This design was run with modified .lib files in place of the original ASAP7 PDK's. Gate delays, capacitances and power were changed (see the excerpt below), so these are not the results of the original ASAP7. The PDK's .lef, .gds and wire RC files are unchanged.

--- src/rtl/demux_widen_param_pkg.sv ---
// -----------------------------------------------------------------------------
// demux_widen_param_pkg
// Shared constants and helpers for the clk_4f lane widener and its output
// holding register.
//   DEF_IN_W / DEF_RATIO : default beat width and beats per output word
//   ST_EMPTY / ST_FULL   : holding-register state encodings
//   laneCntWidth()       : width of a lane counter that spans 0..ratio-1
//   physSlot()           : logical lane -> physical slot of the output word
// -----------------------------------------------------------------------------
package demux_widen_param_pkg;

    localparam int DEF_IN_W  = 8;
    localparam int DEF_RATIO = 4;

    localparam logic [0:0] ST_EMPTY = 1'b0;
    localparam logic [0:0] ST_FULL  = 1'b1;

    // A ratio of 2 still needs a one-bit counter, which $clog2 alone
    // would not guarantee for smaller values.
    function automatic int laneCntWidth(input int ratio);
        return (ratio <= 2) ? 1 : $clog2(ratio);
    endfunction

    function automatic int physSlot(input int lane, input int ratio, input bit msbFirst);
        return msbFirst ? (ratio - 1 - lane) : lane;
    endfunction

endpackage

--- src/rtl/demux_widen_param_if.sv ---
// -----------------------------------------------------------------------------
// demux_widen_param_if
// Beat input and word output bundle of the lane widener.
//   data_in   [IN_W]       input beat
//   valid_in               beat qualifier
//   out_ready              downstream accepts data_out this cycle
//   data_out  [IN_W*RATIO] assembled word
//   valid_out              a word is held awaiting acceptance
//   keep_out  [RATIO]      per-lane valid mask of the held word
//   overflow               one-cycle pulse when a completed word is dropped
// Modports: slave = widener side, master = beat source / word sink side.
// -----------------------------------------------------------------------------
interface demux_widen_param_if
    import demux_widen_param_pkg::*;
#(
    parameter int IN_W  = DEF_IN_W,
    parameter int RATIO = DEF_RATIO
);

    logic [IN_W-1:0]       data_in;
    logic                  valid_in;
    logic                  out_ready;
    logic [IN_W*RATIO-1:0] data_out;
    logic                  valid_out;
    logic [RATIO-1:0]      keep_out;
    logic                  overflow;

    modport slave (
        input  data_in, valid_in, out_ready,
        output data_out, valid_out, keep_out, overflow
    );

    modport master (
        output data_in, valid_in, out_ready,
        input  data_out, valid_out, keep_out, overflow
    );

endinterface

--- src/rtl/demux_widen_param_out_hold_reg.sv ---
// -----------------------------------------------------------------------------
// out_hold_reg
// One-deep valid/ready holding register. A load is accepted when the register
// is empty or is being emptied on the same edge; a load arriving while the
// held word is stalled is dropped and reported with a one-cycle overflow
// pulse. Also intended for the mux_32_8 return path.
//   clk_4f      clock, posedge
//   reset       synchronous, active-low
//   i_load      a new word is offered this cycle
//   i_loadData  the offered word
//   i_ready     downstream accepts o_data this cycle
//   o_data      held word
//   o_valid     o_data holds a word awaiting acceptance
//   o_overflow  one-cycle pulse: an offered word was dropped
// -----------------------------------------------------------------------------
module out_hold_reg
    import demux_widen_param_pkg::*;
#(
    parameter int W = 8
)
(
    input  logic         clk_4f,
    input  logic         reset,
    input  logic         i_load,
    input  logic [W-1:0] i_loadData,
    input  logic         i_ready,
    output logic [W-1:0] o_data,
    output logic         o_valid,
    output logic         o_overflow
);

    logic [0:0]   r_state;
    logic [W-1:0] r_data;
    logic         r_overflow;

    logic w_transfer;
    logic w_accept;
    logic w_drop;

    assign w_transfer = (r_state == ST_FULL) && i_ready;
    assign w_accept   = i_load && ((r_state == ST_EMPTY) || i_ready);
    assign w_drop     = i_load && (r_state == ST_FULL) && !i_ready;

    // Data is only written on an accepted load, so the held word stays
    // stable for as long as downstream stalls.
    always_ff @(posedge clk_4f) begin
        if (!reset) begin
            r_state    <= ST_EMPTY;
            r_data     <= '0;
            r_overflow <= 1'b0;
        end else begin
            r_overflow <= w_drop;
            if (w_accept) begin
                r_data  <= i_loadData;
                r_state <= ST_FULL;
            end else if (w_transfer) begin
                r_state <= ST_EMPTY;
            end
        end
    end

    assign o_data     = r_data;
    assign o_valid    = (r_state == ST_FULL);
    assign o_overflow = r_overflow;

endmodule

--- src/rtl/demux_widen_param.sv ---
// -----------------------------------------------------------------------------
// demux_widen_param
// Serial-to-parallel lane widener for the PCI physical-layer datapath.
// Collects RATIO consecutive IN_W-bit beats into one word, optionally flushes
// a partial word when valid_in drops mid-word, and hands words to a one-deep
// ready/valid holding register.
//   clk_4f   clock, posedge
//   reset    synchronous, active-low
//   bus      demux_widen_param_if.slave (beats in, words/keep/overflow out)
// Parameters: IN_W beat width, RATIO beats per word (2..16), MSB_FIRST puts
// the first beat in the top lane, FLUSH_PARTIAL emits partial words instead
// of discarding them. keep_out bits are indexed by physical lane of data_out.
// -----------------------------------------------------------------------------
module demux_widen_param
    import demux_widen_param_pkg::*;
#(
    parameter int IN_W          = DEF_IN_W,
    parameter int RATIO         = DEF_RATIO,
    parameter bit MSB_FIRST     = 1'b0,
    parameter bit FLUSH_PARTIAL = 1'b1
)
(
    input logic                clk_4f,
    input logic                reset,
    demux_widen_param_if.slave bus
);

    localparam int            LW        = laneCntWidth(RATIO);
    localparam int            OUT_W     = IN_W * RATIO;
    localparam logic [LW-1:0] LAST_LANE = LW'(RATIO - 1);

    logic [LW-1:0]          r_lane;
    logic [OUT_W-1:0]       r_asm;

    logic [OUT_W-1:0]       w_asmNext;
    logic [RATIO-1:0]       w_partKeep;
    logic                   w_complete;
    logic                   w_flush;
    logic                   w_load;
    logic [RATIO+OUT_W-1:0] w_loadWord;
    logic [RATIO+OUT_W-1:0] w_holdWord;

    // Assembly register with the current beat merged in, and the keep mask
    // of the lanes already filled (used only when flushing a partial word).
    always_comb begin
        w_asmNext  = r_asm;
        w_partKeep = '0;
        for (int i = 0; i < RATIO; i++) begin
            if (r_lane == LW'(i)) begin
                w_asmNext[physSlot(i, RATIO, MSB_FIRST)*IN_W +: IN_W] = bus.data_in;
            end
            if (LW'(i) < r_lane) begin
                w_partKeep[physSlot(i, RATIO, MSB_FIRST)] = 1'b1;
            end
        end
    end

    assign w_complete = bus.valid_in && (r_lane == LAST_LANE);
    assign w_flush    = !bus.valid_in && (r_lane != '0);
    assign w_load     = w_complete || (w_flush && FLUSH_PARTIAL);
    assign w_loadWord = w_complete ? {{RATIO{1'b1}}, w_asmNext} : {w_partKeep, r_asm};

    // The assembly register is cleared whenever a word leaves it, so lanes
    // not written by a partial word read back as zero.
    always_ff @(posedge clk_4f) begin
        if (!reset) begin
            r_lane <= '0;
            r_asm  <= '0;
        end else if (w_complete || w_flush) begin
            r_lane <= '0;
            r_asm  <= '0;
        end else if (bus.valid_in) begin
            r_lane <= r_lane + LW'(1);
            r_asm  <= w_asmNext;
        end
    end

    out_hold_reg #(
        .W (RATIO + OUT_W)
    ) u_hold (
        .clk_4f     (clk_4f),
        .reset      (reset),
        .i_load     (w_load),
        .i_loadData (w_loadWord),
        .i_ready    (bus.out_ready),
        .o_data     (w_holdWord),
        .o_valid    (bus.valid_out),
        .o_overflow (bus.overflow)
    );

    assign bus.keep_out = w_holdWord[RATIO+OUT_W-1 -: RATIO];
    assign bus.data_out = w_holdWord[OUT_W-1:0];

endmodule

--- src/flat_wrapper.sv ---
// flat-port wrapper written by rule: the top's interface ports become plain ports
module demux_widen_param_flat import demux_widen_param_pkg::*;
#(
    parameter int IN_W          = DEF_IN_W,
    parameter int RATIO         = DEF_RATIO,
    parameter bit MSB_FIRST     = 1'b0,
    parameter bit FLUSH_PARTIAL = 1'b1
)
  (clk_4f, reset, bus_data_in, bus_valid_in, bus_out_ready, bus_data_out, bus_valid_out, bus_keep_out, bus_overflow);
  demux_widen_param_if #(.IN_W(IN_W), .RATIO(RATIO)) bus_i ();
  input logic clk_4f;
  input logic reset;
  input wire logic [$bits(bus_i.data_in)-1:0] bus_data_in;
  input wire logic [$bits(bus_i.valid_in)-1:0] bus_valid_in;
  input wire logic [$bits(bus_i.out_ready)-1:0] bus_out_ready;
  output wire logic [$bits(bus_i.data_out)-1:0] bus_data_out;
  output wire logic [$bits(bus_i.valid_out)-1:0] bus_valid_out;
  output wire logic [$bits(bus_i.keep_out)-1:0] bus_keep_out;
  output wire logic [$bits(bus_i.overflow)-1:0] bus_overflow;
  assign bus_i.data_in = bus_data_in;
  assign bus_i.valid_in = bus_valid_in;
  assign bus_i.out_ready = bus_out_ready;
  assign bus_data_out = bus_i.data_out;
  assign bus_valid_out = bus_i.valid_out;
  assign bus_keep_out = bus_i.keep_out;
  assign bus_overflow = bus_i.overflow;
  demux_widen_param #(.IN_W(IN_W), .RATIO(RATIO), .MSB_FIRST(MSB_FIRST), .FLUSH_PARTIAL(FLUSH_PARTIAL)) u_core (.clk_4f(clk_4f), .reset(reset), .bus(bus_i));
endmodule
--- config.mk ---
export PLATFORM = asap7
export DESIGN_NAME = demux_widen_param_flat
export DESIGN_NICKNAME = d
export VERILOG_FILES = /design/src/rtl/demux_widen_param_pkg.sv /design/src/rtl/demux_widen_param_if.sv /design/src/rtl/demux_widen_param_out_hold_reg.sv /design/src/rtl/demux_widen_param.sv /design/src/flat_wrapper.sv
export SDC_FILE = /design/constraint.sdc
export NUM_CORES = 1
export LEC_CHECK = 0
export BC_NLDM_LIB_FILES = /design/modified/asap7sc7p5t_AO_RVT_FF_nldm_211120.lib /design/modified/asap7sc7p5t_INVBUF_RVT_FF_nldm_220122.lib /design/modified/asap7sc7p5t_OA_RVT_FF_nldm_211120.lib /design/modified/asap7sc7p5t_SIMPLE_RVT_FF_nldm_211120.lib /design/modified/asap7sc7p5t_SEQ_RVT_FF_nldm_220123.lib
export BUFFER_PORTS_ARGS = -buffer_cell BUFx2_ASAP7_75t_R
export CORE_AREA = 1 1 11.4 9.1
export CORNER = BC
export DETAILED_ROUTE_END_ITERATION = 10
export DIE_AREA = 0 0 12.4 10.1
export PLACE_DENSITY_LB_ADDON = 0.15
export SYNTH_ARGS = -nofsm -noshare
export SYNTH_HDL_FRONTEND = slang
export SYNTH_SLANG_ARGS = --single-unit
--- constraint.sdc ---
# times in ps, capacitances in fF
create_clock -name clk_4f -period 445 [get_ports clk_4f]
set_input_delay 66.75 -clock clk_4f [delete_from_list [all_inputs] [get_ports clk_4f]]
set_output_delay 66.75 -clock clk_4f [all_outputs]
set_load 1 [all_outputs]
--- asap7_excerpts/config.mk ---
# From asap7/config.mk (excerpt)
# The design's config.mk overrides what is set with ?=.
export DONT_USE_CELLS          = *x1p*_ASAP7* *xp*_ASAP7*
export DONT_USE_CELLS          += SDF* ICG*
export PLACE_DENSITY ?= 0.60
export MIN_ROUTING_LAYER       ?= M2
export MIN_CLK_ROUTING_LAYER   ?= M4
export MAX_ROUTING_LAYER       ?= M7
--- asap7_excerpts/tech.lef ---
# From asap7/lef/asap7_tech_1x_201209.lef (excerpt)
LAYER M2
  TYPE ROUTING ;
  DIRECTION HORIZONTAL ;
  WIDTH 0.018 ;
  PITCH 0.045 0.036 ;
END M2
LAYER M3
  TYPE ROUTING ;
  DIRECTION VERTICAL ;
  PITCH 0.036 ;
  WIDTH 0.018 ;
END M3
LAYER M4
  TYPE ROUTING ;
  DIRECTION HORIZONTAL ;
  PITCH 0.048 ;
  WIDTH 0.024 ;
END M4
LAYER M5
  TYPE ROUTING ;
  DIRECTION VERTICAL ;
  PITCH 0.048 ;
  WIDTH 0.024 ;
END M5
LAYER M6
  TYPE ROUTING ;
  DIRECTION HORIZONTAL ;
  PITCH 0.064 ;
  WIDTH 0.032 ;
END M6
LAYER M7
  TYPE ROUTING ;
  DIRECTION VERTICAL ;
  PITCH 0.064 ;
  WIDTH 0.032 ;
  TYPE ROUTING ;
  DIRECTION VERTICAL ;
END M7
# From asap7/lef/asap7sc7p5t_28_R_1x_220121a.lef (excerpt)
SITE asap7sc7p5t
  CLASS CORE ;
  SIZE 0.054 BY 0.270 ;
END asap7sc7p5t
--- asap7_excerpts/setRC.tcl ---
# From asap7/setRC.tcl (excerpt)
# kohm/um and fF/um, for estimates until the routed wires are extracted.
set_layer_rc -layer M2 -resistance 4.62311E-02 -capacitance 1.84542E-01
set_layer_rc -layer M3 -resistance 3.63251E-02 -capacitance 1.53955E-01
set_layer_rc -layer M4 -resistance 2.03083E-02 -capacitance 1.89434E-01
set_layer_rc -layer M5 -resistance 1.93005E-02 -capacitance 1.71593E-01
set_layer_rc -layer M6 -resistance 1.18619E-02 -capacitance 1.76146E-01
set_layer_rc -layer M7 -resistance 1.25311E-02 -capacitance 1.47030E-01
set_wire_rc -signal -resistance 3.23151E-02 -capacitance 1.73323E-01
set_wire_rc -clock -resistance 5.13971E-02 -capacitance 1.44549E-01
--- asap7_excerpts/modified/cells.lib ---
/* Modified .lib (not the original ASAP7 values) */
/* An excerpt, not the whole library; the values are the modified ones that the flow read. Cells:
   for some kinds of gate, the type with the most total area after synthesis (run 1). Some cells of
   the worst setup path after synthesis (run 1) are included. Some of that path's arcs have their
   delay table, with only the index points near the path's slews and loads. Of an arc's conditions,
   only those that set its delay on the path are kept. The other tables are samples, cut to their
   first index points. Units and nominal conditions, the same in each file, are given once. Other
   cells, attributes and tables are omitted. */
/* /design/modified/asap7sc7p5t_AO_RVT_FF_nldm_211120.lib (modified) */
library (asap7sc7p5t_AO_RVT_FF_nldm_211120) {
  delay_model : table_lookup;
  capacitive_load_unit (1,ff);
  leakage_power_unit : "1pW";
  time_unit : "1ps";
  voltage_unit : "1V";
  input_threshold_pct_fall : 50;
  input_threshold_pct_rise : 50;
  nom_voltage : 0.77;
  output_threshold_pct_fall : 50;
  output_threshold_pct_rise : 50;
  slew_lower_threshold_pct_fall : 10;
  slew_lower_threshold_pct_rise : 10;
  slew_upper_threshold_pct_fall : 90;
  slew_upper_threshold_pct_rise : 90;
  lu_table_template (delay_template_7x7_x1) {
    variable_1 : input_net_transition;
    variable_2 : total_output_net_capacitance;
  }
  cell (AO32x1_ASAP7_75t_R) {
    area : 0.11664;
    leakage_power () {
      value : 76.9968;
    }
    pin (Y) {
      direction : output;
      function : "(A1 * A2 * A3) + (B1 * B2)";
      max_capacitance : 46.08;
      timing () {
        related_pin : "A1";
        timing_sense : positive_unate;
        timing_type : combinational;
        cell_rise (delay_template_7x7_x1) {
          index_1 ("5, 10, 20");
          index_2 ("0.72, 1.44, 2.88");
          values ( \
            "13.6589, 15.8387, 19.552", \
            "14.7618, 16.9368, 20.6565", \
            "16.9791, 19.1504, 22.876" \
          );
        }
      }
    }
    pin (A1) {
      direction : input;
      capacitance : 0.694916;
    }
    pin (A2) {
      direction : input;
      capacitance : 0.587171;
    }
    pin (A3) {
      direction : input;
      capacitance : 0.64681;
    }
    pin (B1) {
      direction : input;
      capacitance : 0.607386;
    }
    pin (B2) {
      direction : input;
      capacitance : 0.553861;
    }
  }
}
/* /design/modified/asap7sc7p5t_INVBUF_RVT_FF_nldm_220122.lib (modified) */
library (asap7sc7p5t_INVBUF_RVT_FF_nldm_211120) {
  lu_table_template (delay_template_7x7_x1) {
    variable_1 : input_net_transition;
    variable_2 : total_output_net_capacitance;
  }
  power_lut_template (power_template_7x7_x1) {
    variable_1 : input_transition_time;
    variable_2 : total_output_net_capacitance;
  }
  cell (BUFx12f_ASAP7_75t_R) {
    area : 0.26244;
    pin (Y) {
      direction : output;
      function : "A";
      max_capacitance : 368.64;
      timing () {
        related_pin : "A";
        timing_sense : positive_unate;
        timing_type : combinational;
        cell_fall (delay_template_7x7_x1) {
          index_1 ("10, 20");
          index_2 ("5.76, 11.52, 23.04");
          values ( \
            "11.0838, 12.4824, 14.8318", \
            "13.4918, 14.9011, 17.2644" \
          );
        }
      }
    }
    pin (A) {
      direction : input;
      capacitance : 3.17414;
    }
  }
  cell (BUFx2_ASAP7_75t_R) {
    area : 0.0729;
    leakage_power () {
      value : 60.885;
    }
    pin (Y) {
      direction : output;
      function : "A";
      max_capacitance : 92.16;
    }
    pin (A) {
      direction : input;
      capacitance : 0.703991;
    }
  }
  cell (INVx1_ASAP7_75t_R) {
    area : 0.04374;
    leakage_power () {
      value : 15.0035;
    }
    pin (Y) {
      direction : output;
      function : "!A";
      max_capacitance : 46.08;
      timing () {
        related_pin : "A";
        timing_sense : negative_unate;
        timing_type : combinational;
        cell_rise (delay_template_7x7_x1) {
          index_1 ("5, 10, 20");
          index_2 ("0.72, 1.44");
          values ( \
            "6.33211, 8.73981", \
            "8.13408, 10.7901", \
            "10.6842, 14.2122" \
          );
        }
      }
      internal_power () {
        related_pin : "A";
        rise_power (power_template_7x7_x1) {
          index_1 ("5, 10");
          index_2 ("0.72, 1.44");
          values ( \
            "0.146747, 0.151136", \
            "0.141292, 0.143934" \
          );
        }
      }
    }
    pin (A) {
      direction : input;
      capacitance : 0.779436;
    }
  }
}
/* /design/modified/asap7sc7p5t_OA_RVT_FF_nldm_211120.lib (modified) */
library (asap7sc7p5t_OA_RVT_FF_nldm_211120) {
  lu_table_template (delay_template_7x7_x1) {
    variable_1 : input_net_transition;
    variable_2 : total_output_net_capacitance;
  }
  power_lut_template (power_template_7x7_x1) {
    variable_1 : input_transition_time;
    variable_2 : total_output_net_capacitance;
  }
  cell (OA211x2_ASAP7_75t_R) {
    area : 0.11664;
    leakage_power () {
      value : 61.5272;
    }
    pin (Y) {
      direction : output;
      function : "(A1 * B * C) + (A2 * B * C)";
      max_capacitance : 92.16;
      timing () {
        related_pin : "B";
        timing_sense : positive_unate;
        timing_type : combinational;
        when : "(A1 * !A2 * C)";
        cell_rise (delay_template_7x7_x1) {
          index_1 ("10, 20");
          index_2 ("1.44, 2.88, 5.76");
          values ( \
            "21.8449, 24.8326, 29.8026", \
            "24.0654, 27.0536, 32.0194" \
          );
        }
      }
      internal_power () {
        related_pin : "C";
        when : "(!A1 * A2 * B)";
        rise_power (power_template_7x7_x1) {
          index_1 ("5, 10, 20");
          index_2 ("1.44, 2.88, 5.76");
          values ( \
            "0.302339, 0.310242, 0.322407", \
            "0.299535, 0.307171, 0.319441", \
            "0.296055, 0.302506, 0.306269" \
          );
        }
      }
    }
    pin (A1) {
      direction : input;
      capacitance : 0.568224;
    }
    pin (A2) {
      direction : input;
      capacitance : 0.59894;
    }
    pin (B) {
      direction : input;
      capacitance : 0.458868;
    }
    pin (C) {
      direction : input;
      capacitance : 0.469624;
    }
  }
  cell (OAI21x1_ASAP7_75t_R) {
    area : 0.11664;
    pin (Y) {
      direction : output;
      function : "(!A1 * !A2) + (!B)";
      max_capacitance : 46.08;
      timing () {
        related_pin : "A1";
        timing_sense : negative_unate;
        timing_type : combinational;
        cell_rise (delay_template_7x7_x1) {
          index_1 ("5, 10");
          index_2 ("0.72, 1.44, 2.88");
          values ( \
            "7.92906, 9.92164, 13.7769", \
            "9.4947, 11.456, 15.323" \
          );
        }
      }
    }
    pin (A1) {
      direction : input;
      capacitance : 1.30117;
    }
    pin (A2) {
      direction : input;
      capacitance : 1.13287;
    }
    pin (B) {
      direction : input;
      capacitance : 1.44783;
    }
  }
}
/* /design/modified/asap7sc7p5t_SIMPLE_RVT_FF_nldm_211120.lib (modified) */
library (asap7sc7p5t_SIMPLE_RVT_FF_nldm_250407) {
  lu_table_template (delay_template_7x7) {
    variable_1 : input_net_transition;
    variable_2 : total_output_net_capacitance;
  }
  cell (AND3x1_ASAP7_75t_R) {
    area : 0.08748;
    cell_leakage_power : 56.7444;
    leakage_power () {
      value : 56.7444;
    }
    pin (Y) {
      direction : output;
      function : "(A * B * C)";
      max_capacitance : 46.08;
      timing () {
        related_pin : "A";
        timing_sense : positive_unate;
        timing_type : combinational;
        cell_rise (delay_template_7x7) {
          index_1 ("5, 10, 20");
          index_2 ("0.72, 1.44");
          values ( \
            "11.7051, 13.6075", \
            "12.6383, 14.5301", \
            "14.488, 16.3897" \
          );
        }
      }
    }
    pin (A) {
      direction : input;
      capacitance : 0.666388;
    }
    pin (B) {
      direction : input;
      capacitance : 0.624696;
    }
    pin (C) {
      direction : input;
      capacitance : 0.658325;
    }
  }
  cell (MAJx2_ASAP7_75t_R) {
    area : 0.13122;
    cell_leakage_power : 60.8962;
    leakage_power () {
      value : 60.8962;
    }
    pin (Y) {
      direction : output;
      function : "(A * B) + (A * C) + (B * C)";
      max_capacitance : 92.16;
      timing () {
        related_pin : "A";
        timing_sense : positive_unate;
        timing_type : combinational;
        when : "(B * !C)";
        cell_fall (delay_template_7x7) {
          index_1 ("5, 10");
          index_2 ("2.88, 5.76");
          values ( \
            "18.124, 21.6952", \
            "19.3458, 22.9188" \
          );
        }
      }
    }
    pin (A) {
      direction : input;
      capacitance : 0.640286;
    }
    pin (B) {
      direction : input;
      capacitance : 1.21318;
    }
    pin (C) {
      direction : input;
      capacitance : 1.04475;
    }
  }
  cell (NAND2x1_ASAP7_75t_R) {
    area : 0.08748;
    cell_leakage_power : 63.5298;
    leakage_power () {
      value : 63.5298;
    }
    pin (Y) {
      direction : output;
      function : "(!A) + (!B)";
      max_capacitance : 46.08;
      timing () {
        related_pin : "A";
        timing_sense : negative_unate;
        timing_type : combinational;
        cell_rise (delay_template_7x7) {
          index_1 ("5, 10, 20");
          index_2 ("0.72, 1.44, 2.88");
          values ( \
            "6.4366, 8.09848, 11.3289", \
            "7.797, 9.46881, 12.7212", \
            "10.2043, 12.1934, 15.5741" \
          );
        }
      }
    }
    pin (A) {
      direction : input;
      capacitance : 1.02503;
    }
    pin (B) {
      direction : input;
      capacitance : 1.02652;
    }
  }
  cell (NOR3x2_ASAP7_75t_R) {
    area : 0.2916;
    cell_leakage_power : 96.9733;
    leakage_power () {
      value : 96.9733;
    }
    pin (Y) {
      direction : output;
      function : "(!A * !B * !C)";
      max_capacitance : 92.16;
      timing () {
        related_pin : "A";
        timing_sense : negative_unate;
        timing_type : combinational;
        cell_rise (delay_template_7x7) {
          index_1 ("5, 10");
          index_2 ("1.44, 2.88, 5.76");
          values ( \
            "7.37591, 9.60621, 13.865", \
            "8.85112, 11.0916, 15.37" \
          );
        }
      }
    }
    pin (A) {
      direction : input;
      capacitance : 3.21952;
    }
    pin (B) {
      direction : input;
      capacitance : 3.14734;
    }
    pin (C) {
      direction : input;
      capacitance : 2.92139;
    }
  }
  cell (OR3x1_ASAP7_75t_R) {
    area : 0.08748;
    cell_leakage_power : 61.8857;
    leakage_power () {
      value : 61.8857;
    }
    pin (Y) {
      direction : output;
      function : "(A) + (B) + (C)";
      max_capacitance : 46.08;
      timing () {
        related_pin : "A";
        timing_sense : positive_unate;
        timing_type : combinational;
        cell_rise (delay_template_7x7) {
          index_1 ("5, 10, 20");
          index_2 ("0.72, 1.44, 2.88");
          values ( \
            "8.28799, 10.0149, 13.2516", \
            "9.45553, 11.1846, 14.4276", \
            "11.0503, 12.8042, 16.0916" \
          );
        }
      }
    }
    pin (A) {
      direction : input;
      capacitance : 0.915173;
    }
    pin (B) {
      direction : input;
      capacitance : 0.858462;
    }
    pin (C) {
      direction : input;
      capacitance : 0.904775;
    }
  }
  cell (XOR2x2_ASAP7_75t_R) {
    area : 0.16038;
    cell_leakage_power : 89.9004;
    leakage_power () {
      value : 89.9004;
    }
    pin (Y) {
      direction : output;
      function : "(A * !B) + (!A * B)";
      max_capacitance : 92.16;
      timing () {
        related_pin : "A";
        timing_sense : non_unate;
        timing_type : combinational;
        cell_rise (delay_template_7x7) {
          index_1 ("5, 10, 20");
          index_2 ("1.44, 2.88, 5.76");
          values ( \
            "23.4709, 26.0977, 30.5693", \
            "24.9618, 27.5928, 32.0635", \
            "27.5547, 30.1879, 34.6614" \
          );
        }
      }
    }
    pin (A) {
      direction : input;
      capacitance : 1.07549;
    }
    pin (B) {
      direction : input;
      capacitance : 1.16828;
    }
  }
}
/* /design/modified/asap7sc7p5t_SEQ_RVT_FF_nldm_220123.lib (modified) */
library (asap7sc7p5t_SEQ_RVT_FF_nldm_220123) {
  lu_table_template (delay_template_7x7) {
    variable_1 : input_net_transition;
    variable_2 : total_output_net_capacitance;
  }
  power_lut_template (passive_power_template_7x1) {
    variable_1 : input_transition_time;
  }
  cell (DFFHQNx1_ASAP7_75t_R) {
    area : 0.2916;
    leakage_power () {
      value : 102.475;
    }
    pin (QN) {
      direction : output;
      function : "IQN";
      max_capacitance : 46.08;
      timing () {
        related_pin : "CLK";
        timing_sense : non_unate;
        timing_type : rising_edge;
        cell_rise (delay_template_7x7) {
          index_1 ("5, 10, 20");
          index_2 ("0.72, 1.44");
          values ( \
            "38.4806, 42.2783", \
            "40.2737, 44.026", \
            "43.1965, 46.9965" \
          );
        }
      }
    }
    pin (CLK) {
      direction : input;
      capacitance : 0.553331;
      internal_power () {
        when : "(!D * !QN)";
        fall_power (passive_power_template_7x1) {
          index_1 ("5, 10, 20");
          values ( \
            "0.569352, 0.564756, 0.560666" \
          );
        }
      }
    }
    pin (D) {
      direction : input;
      capacitance : 0.658631;
    }
    ff (IQN,IQNN) {
      clocked_on : "CLK";
      next_state : "!D";
    }
  }
}
Results with the modified .lib:
# --- Word level (Yosys, flattened, before mapping) ---
# Cells that the tools add are included.
totals:
  reg_bits: 72
  inputBits: 12
  word_cells: 38
classes:
  addsub: 1
  n_lt_le_gt_ge: 3
  eq_ne: 3
  muxes: 10
  n_bitwise: 2
  reduce_logical: 14
op_table:
  columns: ["operator", "n"]
  rows:
  - ["36-bit 2-to-1 mux", 1]
  - ["8-bit 2-to-1 mux", 4]
  - ["1-bit logical AND", 6]
  - ["1-bit 2-to-1 mux", 5]
  - ["2-bit equality test, second input constant", 2]
  - ["1-bit by 2-bit < comparator with 1-bit output, first input constant", 2]
  - ["2-bit nonzero test", 2]
  - ["2-bit by 1-bit adder with 2-bit output, second input constant", 1]
  - ["2-bit by 1-bit equality test with 1-bit output, second input constant", 1]
  - ["1-bit logical NOT", 2]
  - ["2-bit logical NOT", 1]
  - ["1-bit logical OR", 2]
  - ["2-bit < comparator, first input constant", 1]
  - ["1-bit inverter", 2]
  - ["2-bit OR reduction", 1]

# --- Longest topological paths before layout ---
# Gate-level depths: netlist (run 1).
logic_depth:
  depth_word: 5
  mapped_depth: 6
  mapped_depth_nobuf: 3

# --- Modules after synthesis ---
# From an unflattened synthesis (run 1), not the netlist that was laid out.
unflattened:
  cells_unflattened: 338
  area_unflattened_um2: 44.600
modules_own_cells:
  columns: ["mod", "n_inst", "cells_per_inst", "area_per_inst_um2"]
  rows:
  - ["demux_widen_param", 1, 174, 23.168]
  - ["out_hold_reg", 1, 164, 21.433]

# --- Worst setup path after synthesis (run 1) ---
# No wires, ideal clock.
synth_path:
  kind: "input to register"
  startpoint: "in bus_valid_in"
  endpoint: "reg u_core.u_hold.r_data[33] (netlist: u_core.u_hold.o_data[33])"
  t_arrival_ps: 155.0
  required_ps: 427.6
  setup_slack_ps: 272.6
  stages: 6
  n_path_buf: 3
  cell_sequence: "BUFx6f MAJx2 BUFx6f BUFx12f OAI21x1 OA211x2"
synth_via:
  elab_chain_cells: 4
synth_lines:
  columns: ["item", "line", "source"]
  rows:
  - ["start, declared", "flat_wrapper.sv:14", "input wire logic [$bits(bus_i.valid_in)-1:0] bus_valid_in;"]
  - ["1-bit logical NOT", "demux_widen_param.sv:59", "assign w_flush = !bus.valid_in && (r_lane != '0);"]
  - ["1-bit logical AND", "demux_widen_param.sv:59", null]
  - ["1-bit logical OR", "demux_widen_param.sv:60", "assign w_load = w_complete || (w_flush && FLUSH_PARTIAL);"]
  - ["1-bit logical AND", "demux_widen_param_out_hold_reg.sv:41", "assign w_accept = i_load && ((r_state == ST_EMPTY) || i_ready);"]
  - ["end signal, assigned", "demux_widen_param_out_hold_reg.sv:54", "r_data <= i_loadData;"]
  - ["end, declared", "demux_widen_param_out_hold_reg.sv:33", "logic [W-1:0] r_data;"]
# Several ways; a longest one is shown, not always the timed one.
# A chain may end at the register's enable or synchronous reset.

# --- Worst setup path after layout (run 1) ---
layout_path:
  startpoint: "reg u_core.r_lane[1]"
  endpoint: "reg u_core.u_hold.r_data[8] (netlist: u_core.u_hold.o_data[8])"
layout_via:
  elab_chain_cells: 4
layout_lines:
  columns: ["item", "line", "source"]
  rows:
  - ["start, declared", "demux_widen_param.sv:32", "logic [LW-1:0] r_lane;"]
  - ["start signal, assigned", "demux_widen_param.sv:73", "r_lane <= r_lane + LW'(1);"]
  - ["2-bit equality test / 2-bit nonzero test (equally long branches)", "demux_widen_param.sv:58, demux_widen_param.sv:59", null]
  - ["1-bit logical AND (on tied branches)", "demux_widen_param.sv:58, demux_widen_param.sv:59", null]
  - ["1-bit logical OR", "demux_widen_param.sv:60", null]
  - ["1-bit logical AND", "demux_widen_param_out_hold_reg.sv:41", null]
# Several ways; a longest one is shown, not always the timed one.

# --- The excerpt's cells in the synthesized netlist (run 1) ---
synth_cell_usage:
  columns: ["lib_cell", "n", "total_area_um2"]
  rows:
  - ["DFFHQNx1", 72, 20.995]
  - ["OA211x2", 49, 5.715]
  - ["OAI21x1", 33, 3.849]
  - ["INVx1", 65, 2.843]
  - ["OR3x1", 16, 1.400]
  - ["BUFx2", 15, 1.094]
  - ["AND3x1", 12, 1.050]
  - ["AO32x1", 8, 0.933]
  - ["NAND2x1", 9, 0.787]
  - ["NOR3x2", 1, 0.292]
  - ["BUFx12f", 1, 0.262]
  - ["XOR2x2", 1, 0.160]
  - ["MAJx2", 1, 0.131]
  - ["other types (13)", 41, 4.141]
  - ["total", 324, 43.653]

# --- Worst setup path after synthesis (run 1), arc by arc ---
# No wires, ideal clock.
synth_launch:
  kind: "input to register"
  port_arrival_ps: 66.8
synth_arcs:
  columns: ["lib_cell", "arc", "edge_in_out", "input_transition_ps", "fanout", "load_fF", "cell_delay_ps", "t_out_ps"]
  rows:
  - ["BUFx6f", "A -> Y", "fall -> fall", 0.0, 7, 7.22, 9.8, 76.6]
  - ["MAJx2", "A -> Y", "fall -> fall", 7.6, 4, 3.86, 20.0, 96.6]
  - ["BUFx6f", "A -> Y", "fall -> fall", 12.7, 10, 15.33, 16.1, 112.7]
  - ["BUFx12f", "A -> Y", "fall -> fall", 13.2, 10, 12.35, 13.4, 126.1]
  - ["OAI21x1", "A1 -> Y", "fall -> rise", 7.9, 1, 0.46, 8.1, 134.2]
  - ["OA211x2", "B -> Y", "rise -> rise", 12.2, 1, 0.66, 20.7, 155.0]
synth_capture:
  t_arrival_ps: 155.0
  required_ps: 427.6
  setup_slack_ps: 272.6

Results with the modified .lib:
==> impl_metrics.json, run 1 <==
{
  "synth_seq_cells": 72,
  "post-cts-setup-buffers": 0,
  "synthMostInstantiatedCell": "DFFHQNx1",
  "cts_root_buffer": "BUFx2",
  "fin_util_pct": 59.9,
  "worst-slew-pin-transition_ps": 126,
  "design.core.area_um2": 81.2,
  "hp-start": "bus_valid_in",
  "ios": 50,
  "synth_area_leader_cell": "DFFHQNx1",
  "reg2reg_depth": 3,
  "die-width_um": 12.4,
  "combinationalPowerShare_pct": 13.9,
  "drc": 0,
  "clk_pin_slew_ps": 21,
  "cts.repair.resized": 0,
  "viasPerCell": 6.73,
  "grt_pass1_vias": 2657,
  "synthArstFlopShare_pct": 0,
  "cp_num_cells": 3,
  "die_height_um": 10.1,
  "crit_slowest_cell": "DFFHQNx1",
  "totalWireLength_um": 753,
  "clk_path_buf_depth": 2,
  "cts_tree": "done",
  "ant_nets": 0,
  "nFillCells": 449,
  "cts_num_sinks": 72,
  "hold_buffers": 0,
  "ff_latch_area_um2": 21.0,
  "outcome": "finished clean",
  "hold_path_depth": 2,
  "cts_inserted_buffers": 9,
  "ff2ff_setup_slack_ps": 167,
  "fin_setup_tns_ps": 0,
  "critPathCaptureType": "flip-flop",
  "grt_pass1_wl_mm": 1.23,
  "fin_total_pwr_w": 0.000442,
  "yosys_warnings": 1,
  "p_int_w": 0.000310,
  "power_frac_seq_pct": 47.6,
  "synthCells": 324,
  "setup_violations": 0,
  "clkPwrFrac_pct": 38.5,
  "cts_max_level": 3,
  "synth_top_area_share_pct": 48.1,
  "crit_path_max_fanout": 34,
  "required_ps": 475,
  "clk_latency_ps": 38,
  "path_buf_inv": 0,
  "critical_path_class": "flip-flop to flip-flop",
  "num_vias": 2848,
  "max-cap-violations": 0,
  "io_buffers": 49,
  "power.switching_w": 0.000132,
  "critPathMaxStageDelay_ps": 97,
  "drt_pre_antenna_iters": 3,
  "powerDensity_nw_per_um2": 9100,
  "synth_cell_types": 26,
  "ys_seq_area_share_pct": 48.1,
  "cp.arrival_ps": 308,
  "dp_hpwl_um": 498,
  "syn_to_final_growth_pct": 11.3,
  "start_util_pct": 53.8,
  "hold_viol": 0,
  "yosys-top-cells-area": "DFFHQNx1 48%, OA211x2 13%, OAI21x1 8.8%",
  "synthTopCellsByCount": "72 x DFFHQNx1, 65 x INVx1, 49 x OA211x2",
  "timing.fmax_ghz": 3.60,
  "syn_nets": 336,
  "place_congestion": 0.517,
  "netlist_area_um2": 43.7,
  "p_sw_share_pct": 29.8,
  "num_rows": 29,
  "final_max_slew_viol_count": 0,
  "rsz0062_at_grt": "false",
  "critical_path.cell_chain": "MAJx2 -> OR2x2 -> OA211x2",
  "multi_input_area_um2": 17.4,
  "synthFlopType": "DFFHQNx1",
  "dieArea_um2": 125,
  "grt_overflow": 0,
  "p_leak_nw": 20.1,
  "max_slew_margin_pct": 60.7,
  "drive_gt1_share_pct": 37.5,
  "num_antenna_cells": 0,
  "grt_usage_pct": 7.79,
  "dr.first_iter.drc_count": 93,
  "post_drt_wl_per_cell_um": 1.78,
  "final_net_count": 372,
  "critPathTopFamily": "flip-flops",
  "startpoint": "u_core.r_lane[1]$_SDFFE_PP0P_",
  "period_minus_slack_ps": 278,
  "reg2reg_from": "u_core.r_lane[1]$_SDFFE_PP0P_",
  "fin_worst_skew_ps": 2.70,
  "min_path_type": "input pin to flip-flop",
  "grt_max_degree": 42,
  "postSynthAreaPerCell_um2": 0.135,
  "start_kind": "flip-flop",
  "peakVddDrop_mv": 2.64,
  "fin_crit_sh_pct": 62.5
}
-- area by class of cell --
| cell class | count | share of cell area (%) |
|---|---|---|
| multi-input combinational | 160 | 35.7 |
| timing repair buffer | 50 | 7.53 |
| clock buffer | 16 | 3.93 |
| sequential | 72 | 43.2 |
| inverter | 67 | 6.12 |
| tap | 58 | 3.48 |
-- power by group through the flow --
stage	registers (W)	logic, W	clock network (W)
CTS	0.000210	0.0000619	0.000171
global placement	0.000218	0.0000614	0
finish	0.000210	0.0000615	0.000170
global route	0.000211	0.0000648	0.000178
detailed placement	0.000218	0.0000617	0
floorplan	0.000216	0.0000528	0
-- kinds of logic (layout without fill, tap and decap cells) --
group,Yosys count,in the layout,synth area share (%)
AOI/OAI and AO/OA,96,96,25.5
xor gates and xnor gates,1,1,0.367
adders and majority gates,1,1,0.301
buffers and inverters,92,133,12.1
DFF,72,72,48.1
and+or+nand+nor,62,62,13.6
-- layer usage --
metal / vias up / wire length (um) / global-route usage (%)
M1: 1163 / - / -
M2: 1496 / 299 / 17.3
M3: 150 / 343 / 14.7
M4: 39 / 84 / 3.72
M5: 0 / 26 / 2.55
M6: 0 / 0 / 0
M7: - / 0 / 0
-- final timing paths --
path / to
setup / recovery: u_core.u_hold.o_data[8]$_SDFFE_PN0P_
setup reg to reg: u_core.u_hold.o_data[8]$_SDFFE_PN0P_
hold reg to reg: u_core.u_hold.o_data[32]$_SDFFE_PN0P_
hold / removal: u_core.r_lane[1]$_SDFFE_PP0P_
-- registers in the layout (all words and copies together) (netlist names) --
name and flops:
u_core.u_hold.o_valid 1, u_core.r_asm 32, u_core.r_lane 2, u_core.u_hold.o_overflow 1, u_core.u_hold.o_data 36
-- layout by cell type (no fill, tap or decap), drive strengths merged, types with 2 or more instances in the layout --
master and instances:
DFFHQN 72, INV 67, BUF 66, OA211 49, OAI21 33, OR3 16, AND3 12, AND2 9
NAND2 9, OR4 8, AO32 8, OA21 5, NOR2 3, OR2 2, NOR3 2
-- per-stage QoR --
step,cell area [um2],std cells,setup slack (ps),hold slack [ps]
after floorplan,43.7,324,273,39.5
after detailed placement,46.7,407,166,40.7
after CTS,48.6,423,168,35.8
final,48.6,423,167,36.9
after global routing,48.6,423,160,34.6
after global placement,46.7,407,168,41.0
Power figures use the tool's default switching activity.
==> inputs of run 2 (changes only) <==
Settings changed: ABC_AREA from default to 1, CORE_AREA 1 1 11.4 9.1 to 1 1 12 9.5, DIE_AREA 0 0 12.4 10.1 to 0 0 13 10.5.
Clock period 445 ps to 290 ps, I/O delays scaled along.
Results with the modified .lib:
==> run 2 against run 1 <==
  * Die area is 9.0% higher
  * Largest power group unchanged
  * Global-route usage is 0.27 points lower
  * Routed wire length is 1.3% higher
  * Flip-flop and latch count stayed put
  * Core utilization is 0.68 points lower
  * Sequential power is 45% higher
  * Largest cell class is now multi-input combinational cells
  * Critical path type unchanged
==> impl_metrics.json, run 2 <==
{
  "outcome": "finished clean",
  "clk_pin_slew_ps": 14,
  "powerDensity_nw_per_um2": 11300,
  "dieArea_um2": 137,
  "synth_area_leader_cell": "DFFHQNx1",
  "dr.first_iter.drc_count": 44,
  "num_vias": 2942,
  "critPathCaptureType": "flip-flop",
  "ant_nets": 0,
  "reg2reg_from": "u_core.r_lane[0]$_SDFFE_PP0P_",
  "dp_hpwl_um": 525,
  "max_slew_margin_pct": 63.0,
  "multi_input_area_um2": 22.4,
  "fin_crit_sh_pct": 72.0,
  "startpoint": "u_core.r_lane[0]$_SDFFE_PP0P_",
  "synthArstFlopShare_pct": 0,
  "cts_max_level": 3,
  "critPathMaxStageDelay_ps": 68,
  "period_minus_slack_ps": 209,
  "crit_slowest_cell": "DFFHQNx1",
  "path_common_cell": "NAND2x2",
  "min_path_type": "input pin to flip-flop",
  "start_util_pct": 52.9,
  "hold_viol": 0,
  "viasPerCell": 5.84,
  "place_congestion": 0.507,
  "drc": 0,
  "clk_latency_ps": 39,
  "drt_pre_antenna_iters": 4,
  "crit_path_max_fanout": 18,
  "nFillCells": 501,
  "final_max_slew_viol_count": 0,
  "fin_worst_skew_ps": 3.38,
  "num_rows": 31,
  "clk_path_buf_depth": 2,
  "critPathTopFamily": "simple AND/OR/NAND/NOR gates",
  "rsz0062_at_grt": "false",
  "route.m4.wl_um": 67,
  "synth_cell_types": 19,
  "post_drt_wl_per_cell_um": 1.51,
  "whs_ps": 17.4,
  "synthFlopType": "DFFHQNx1",
  "fin_setup_tns_ps": 0,
  "wl_m2_um": 317,
  "setup_violations": 0,
  "syn_to_final_growth_pct": 11.8,
  "final_common_cell": "NAND2x1",
  "cts_inserted_buffers": 9,
  "finalInstanceArea_um2": 54.3,
  "cts_num_sinks": 72,
  "yosys-top-cells-area": "DFFHQNx1 43%, NAND2x1 14%, AOI21x1 8.4%",
  "cts.repair.resized": 0,
  "design.core.area_um2": 91.8,
  "grt_pass1_vias": 2913,
  "peakVddDrop_mv": 5.24,
  "synth_top_area_share_pct": 43.2,
  "ff_latch_area_um2": 21.0,
  "synthTopCellsByCount": "76 x NAND2x1, 72 x DFFHQNx1, 72 x INVx1",
  "path_buf_inv": 2,
  "hp-start": "reset",
  "cts_root_buffer": "BUFx4",
  "hold_buffers": 0,
  "reg2reg_depth": 7,
  "grt_usage_pct": 7.52,
  "ff2ff_setup_slack_ps": 81,
  "cts_tree": "done",
  "syn_nets": 404,
  "worstSetupEndpoint": "u_core.u_hold.o_data[7]$_SDFFE_PN0P_",
  "drive_gt1_share_pct": 30.8,
  "cp_num_cells": 7,
  "timing.fmax_ghz": 4.79,
  "worst-slew-pin-transition_ps": 118,
  "layout_common_cells": "76 x NAND2x1, 72 x INVx1, 72 x DFFHQNx1, 52 x BUFx2, 35 x AOI21x1",
  "io_buffers": 49,
  "totalWireLength_um": 763,
  "required_ps": 313,
  "netlist_area_um2": 48.6,
  "postSynthAreaPerCell_um2": 0.124,
  "synthMostInstantiatedCell": "NAND2x1",
  "placed_cell_area_um2": 52.6,
  "critical_path_class": "flip-flop to flip-flop",
  "max-cap-violations": 0,
  "cp.arrival_ps": 232,
  "rr_endpoint": "u_core.u_hold.o_data[7]$_SDFFE_PN0P_",
  "post-cts-setup-buffers": 0,
  "largest_reg_flops": 36,
  "p_leak_nw": 26.6,
  "yosys_warnings": 1,
  "start_kind": "flip-flop",
  "die_height_um": 10.5,
  "grt_pass1_wl_mm": 1.29,
  "grt_overflow": 0,
  "ios": 50,
  "synth_seq_cells": 72,
  "ys_seq_area_share_pct": 43.2,
  "grt_max_degree": 35,
  "critical_path.cell_chain": "NOR2x2 -> INVx3 -> NAND2x2 -> NAND2x2 -> BUFx6f -> NAND2x1 -> AOI21x1",
  "final_net_count": 449,
  "wl_m3_um": 343,
  "die-width_um": 13,
  "num_antenna_cells": 0,
  "synthCells": 392
}
run 2: power by group:
group | switching, W | total, W | internal (W)
logic | 0.0000443 | 0.0000677 | 0.0000234
clock network | 0.000140 | 0.000241 | 0.000101
registers | 0.00000517 | 0.000304 | 0.000299
run 2: area by class of cell:
type                       instances  share of cell area (%)
clock buffer                      14                    2.85
clock inverter                     2                   0.269
timing repair buffer              53                    7.44
tap                               62                    3.33
inverter                          75                    6.15
sequential                        72                    38.7
multi-input combinational        226                    41.3
run 2: layer usage:
metal / share of wire (%) / vias up / global-route usage, %
M7: 0 / - / 0
M6: 0 / 0 / 0
M5: 4.5 / 0 / 2.81
M4: 8.8 / 37 / 3.79
M3: 45 / 99 / 14.0
M2: 42 / 1550 / 16.5
M1: - / 1256 / -
run 2: cell families after synthesis:
logic type | share of synthesized area, %
and+or+nand+nor | 32.2
buffers and inverters | 10.6
DFF | 43.2
AOI/OAI and AO/OA | 14.0
run 2: worst min path at each step:
stage | endpoint | slack, ps | cells after the start
5_1_grt | u_core.r_lane[0]$_SDFFE_PP0P_ | 16 | 2
3_5_place_dp | u_core.u_hold.o_data[8]$_SDFFE_PN0P_ | 52 | 3
3_3_place_gp | u_core.u_hold.o_data[21]$_SDFFE_PN0P_ | 52 | 3
4_1_cts | u_core.r_lane[0]$_SDFFE_PP0P_ | 17 | 2
6_report | u_core.r_lane[0]$_SDFFE_PP0P_ | 17 | 2
2_1_floorplan | u_core.r_asm[6]$_SDFFE_PP0P_ | 53 | 2
run 2: worst reg2reg max path, stage by stage, from the launching register on:
cell	delay, ps
DFFHQNx1	68
NOR2x2	19
INVx3	16
NAND2x2	9
NAND2x2	34
BUFx6f	27
NAND2x1	12
AOI21x1	8
run 2: through the flow:
stage / setup slack, ps / total power, W / util (%) / std cells
after floorplan: 118 / 0.000374 / - / 392
after global placement: 85.0 / 0.000382 / 57.3 / 488
after detailed placement: 81.7 / 0.000382 / 57.3 / 488
after CTS: 79.7 / 0.000618 / 59.2 / 504
after global routing: 71.7 / 0.000631 / 59.2 / 504
final: 81.3 / 0.000613 / 59.2 / 504
==> inputs of run 3 (changes only) <==
Settings changed: CORE_AREA 1 1 12 9.5 to 1 1 12.3 9.7, DIE_AREA 0 0 13 10.5 to 0 0 13.3 10.7.
Clock period 290 ps to 170 ps, I/O delays scaled along.
Results with the modified .lib:
==> run 3 against run 2 <==
  * Cell count grew 3.0%
  * Final area grew 4.1%
  * Sequential power grew 70%
  * Critical path type unchanged
==> impl_metrics.json, run 3 (synthesis gave the netlist of run 2 again) <==
{
  "dp_hpwl_um": 572,
  "required_ps": 196,
  "power.switching_w": 0.000329,
  "cts_root_buffer": "BUFx4",
  "largest_reg_flops": 36,
  "pre_cts_slack_ps": 4.75,
  "grt_pass1_wl_mm": 1.32,
  "critical_path_class": "flip-flop to flip-flop",
  "ff_latch_area_um2": 21.0,
  "period_minus_slack_ps": 167,
  "peakVddDrop_mv": 9.47,
  "drive_gt1_share_pct": 33.5,
  "power_frac_seq_pct": 45.2,
  "cts_inserted_buffers": 9,
  "dr.first_iter.drc_count": 23,
  "clkPwrFrac_pct": 43.5,
  "totalWireLength_um": 790,
  "fin_setup_tns_ps": 0,
  "io_buffers": 49,
  "num_rows": 31,
  "crit_path_max_fanout": 16,
  "cts.repair.resized": 0,
  "num_vias": 2985,
  "instances_no_fill": 519,
  "final_common_cell": "NAND2x1",
  "max-cap-violations": 0,
  "layout_common_cells": "76 x NAND2x1, 72 x INVx1, 70 x DFFHQNx1, 51 x BUFx2, 35 x AOI21x1",
  "cts_tree": "done",
  "grt_max_degree": 23,
  "start_util_pct": 51.6,
  "cts_max_level": 3,
  "cts_num_sinks": 72,
  "powerDensity_nw_per_um2": 20300,
  "start_kind": "flip-flop",
  "grt_overflow": 0,
  "fin_crit_sh_pct": 98.4,
  "drt_pre_antenna_iters": 2,
  "cp.arrival_ps": 194,
  "multi_input_area_um2": 22.4,
  "syn_to_final_growth_pct": 16.4,
  "outcome": "finished clean",
  "grt_pass1_vias": 2811,
  "viasPerCell": 5.75,
  "max_slew_margin_pct": 78.9,
  "final_net_count": 464,
  "worst-slew-pin-transition_ps": 67.4,
  "p_sw_share_pct": 28.7,
  "die-width_um": 13.3,
  "die_height_um": 10.7,
  "clk_pin_slew_ps": 14,
  "dieArea_um2": 142,
  "timing.fmax_ghz": 5.98,
  "nFillCells": 520,
  "dp.cells": 501,
  "p_leak_nw": 28.3,
  "layout_setup_ws_ps": 2.73,
  "fin_util_pct": 60.1,
  "p_int_w": 0.000817,
  "final_max_slew_viol_count": 0,
  "ios": 50,
  "combinationalPowerShare_pct": 11.3,
  "post_drt_wl_per_cell_um": 1.52,
  "hold_viol": 0,
  "min_path_type": "input pin to flip-flop",
  "grt_usage_pct": 7.43,
  "drc": 0,
  "whs_ps": 7.80,
  "design.core.area_um2": 94.0,
  "num_antenna_cells": 0,
  "fin_worst_skew_ps": 2.21,
  "clk_latency_ps": 39,
  "place_congestion": 0.525,
  "clk_path_buf_depth": 2,
  "setup_violations": 0,
  "critPathCaptureType": "flip-flop",
  "ant_nets": 0
}
run 3: cell count changes in the layout (fill, tap and decap cells not counted):
| cell | delta |
|---|---|
| DFFHQNx1 | -2 |
| DFFHQNx2 | +2 |
| BUFx12 | +2 |
| BUFx8 | +2 |
| BUFx6f | +6 |
| BUFx3 | +8 |
| BUFx2 | -1 |
| INVx3 | -2 |
run 3: what timing repair did:
action / in CTS / in global routing
setup endpoints to repair: 0 / 9
hold buffers: 0 / 1
hold endpoints to repair: 0 / 1
setup buffers: 0 / 1
run 3: worst max-delay path: stages, from the launching register on:
cell and delay, ps:
DFFHQNx2 55, BUFx3 16, AO21x1 20, NAND2x2 10
NAND2x2 12, BUFx6f 15, NAND2x1 10, AOI21x1 8
run 3: power groups by stage:
| stage | sequential [W] | clock [W] | combinational (W) |
|---|---|---|---|
| floorplan | 0.000535 | 0 | 0.000102 |
| global placement | 0.000535 | 0 | 0.000129 |
| detailed placement | 0.000535 | 0 | 0.000129 |
| CTS | 0.000519 | 0.000503 | 0.000130 |
| global route | 0.000518 | 0.000523 | 0.000136 |
| finish | 0.000518 | 0.000499 | 0.000130 |
run 3: area by class of cell:
class | count | share of cell area [%]
well taps | 62 | 3.20
multi-input cells | 226 | 39.7
inverters | 75 | 5.91
flip-flops and latches | 72 | 37.2
clock buffers | 16 | 3.92
repair buffers | 68 | 10.1
run 3: final timing paths:
check	startpoint	to	slack (ps)	cells after the start
worst min-delay path	bus_data_in[0]	u_core.r_asm[0]$_SDFFE_PP0P_	8	3
worst max register to register	u_core.r_lane[0]$_SDFFE_PP0P_	u_core.u_hold.o_data[10]$_SDFFE_PN0P_	3	7
worst max-delay path	u_core.r_lane[0]$_SDFFE_PP0P_	u_core.u_hold.o_data[10]$_SDFFE_PN0P_	3	7
worst min register to register	u_core.r_lane[0]$_SDFFE_PP0P_	u_core.r_lane[0]$_SDFFE_PP0P_	51	1
run 3: metal layers:
metal	wire length [um]	vias to the layer above	track usage, %
M1	-	1286	-
M2	344	1540	16.7
M3	349	123	13.6
M4	61	36	3.90
M5	35	0	2.28
M6	0	0	0
M7	0	-	0
run 3: metrics by stage:
step / instance area [um2] / power [W]
4_1_cts: 56.3 / 0.00115
3_3_place_gp: 54.1 / 0.000664
2_1_floorplan: 48.6 / 0.000637
6_report: 56.5 / 0.00115
5_1_grt: 56.5 / 0.00118
3_5_place_dp: 54.1 / 0.000665
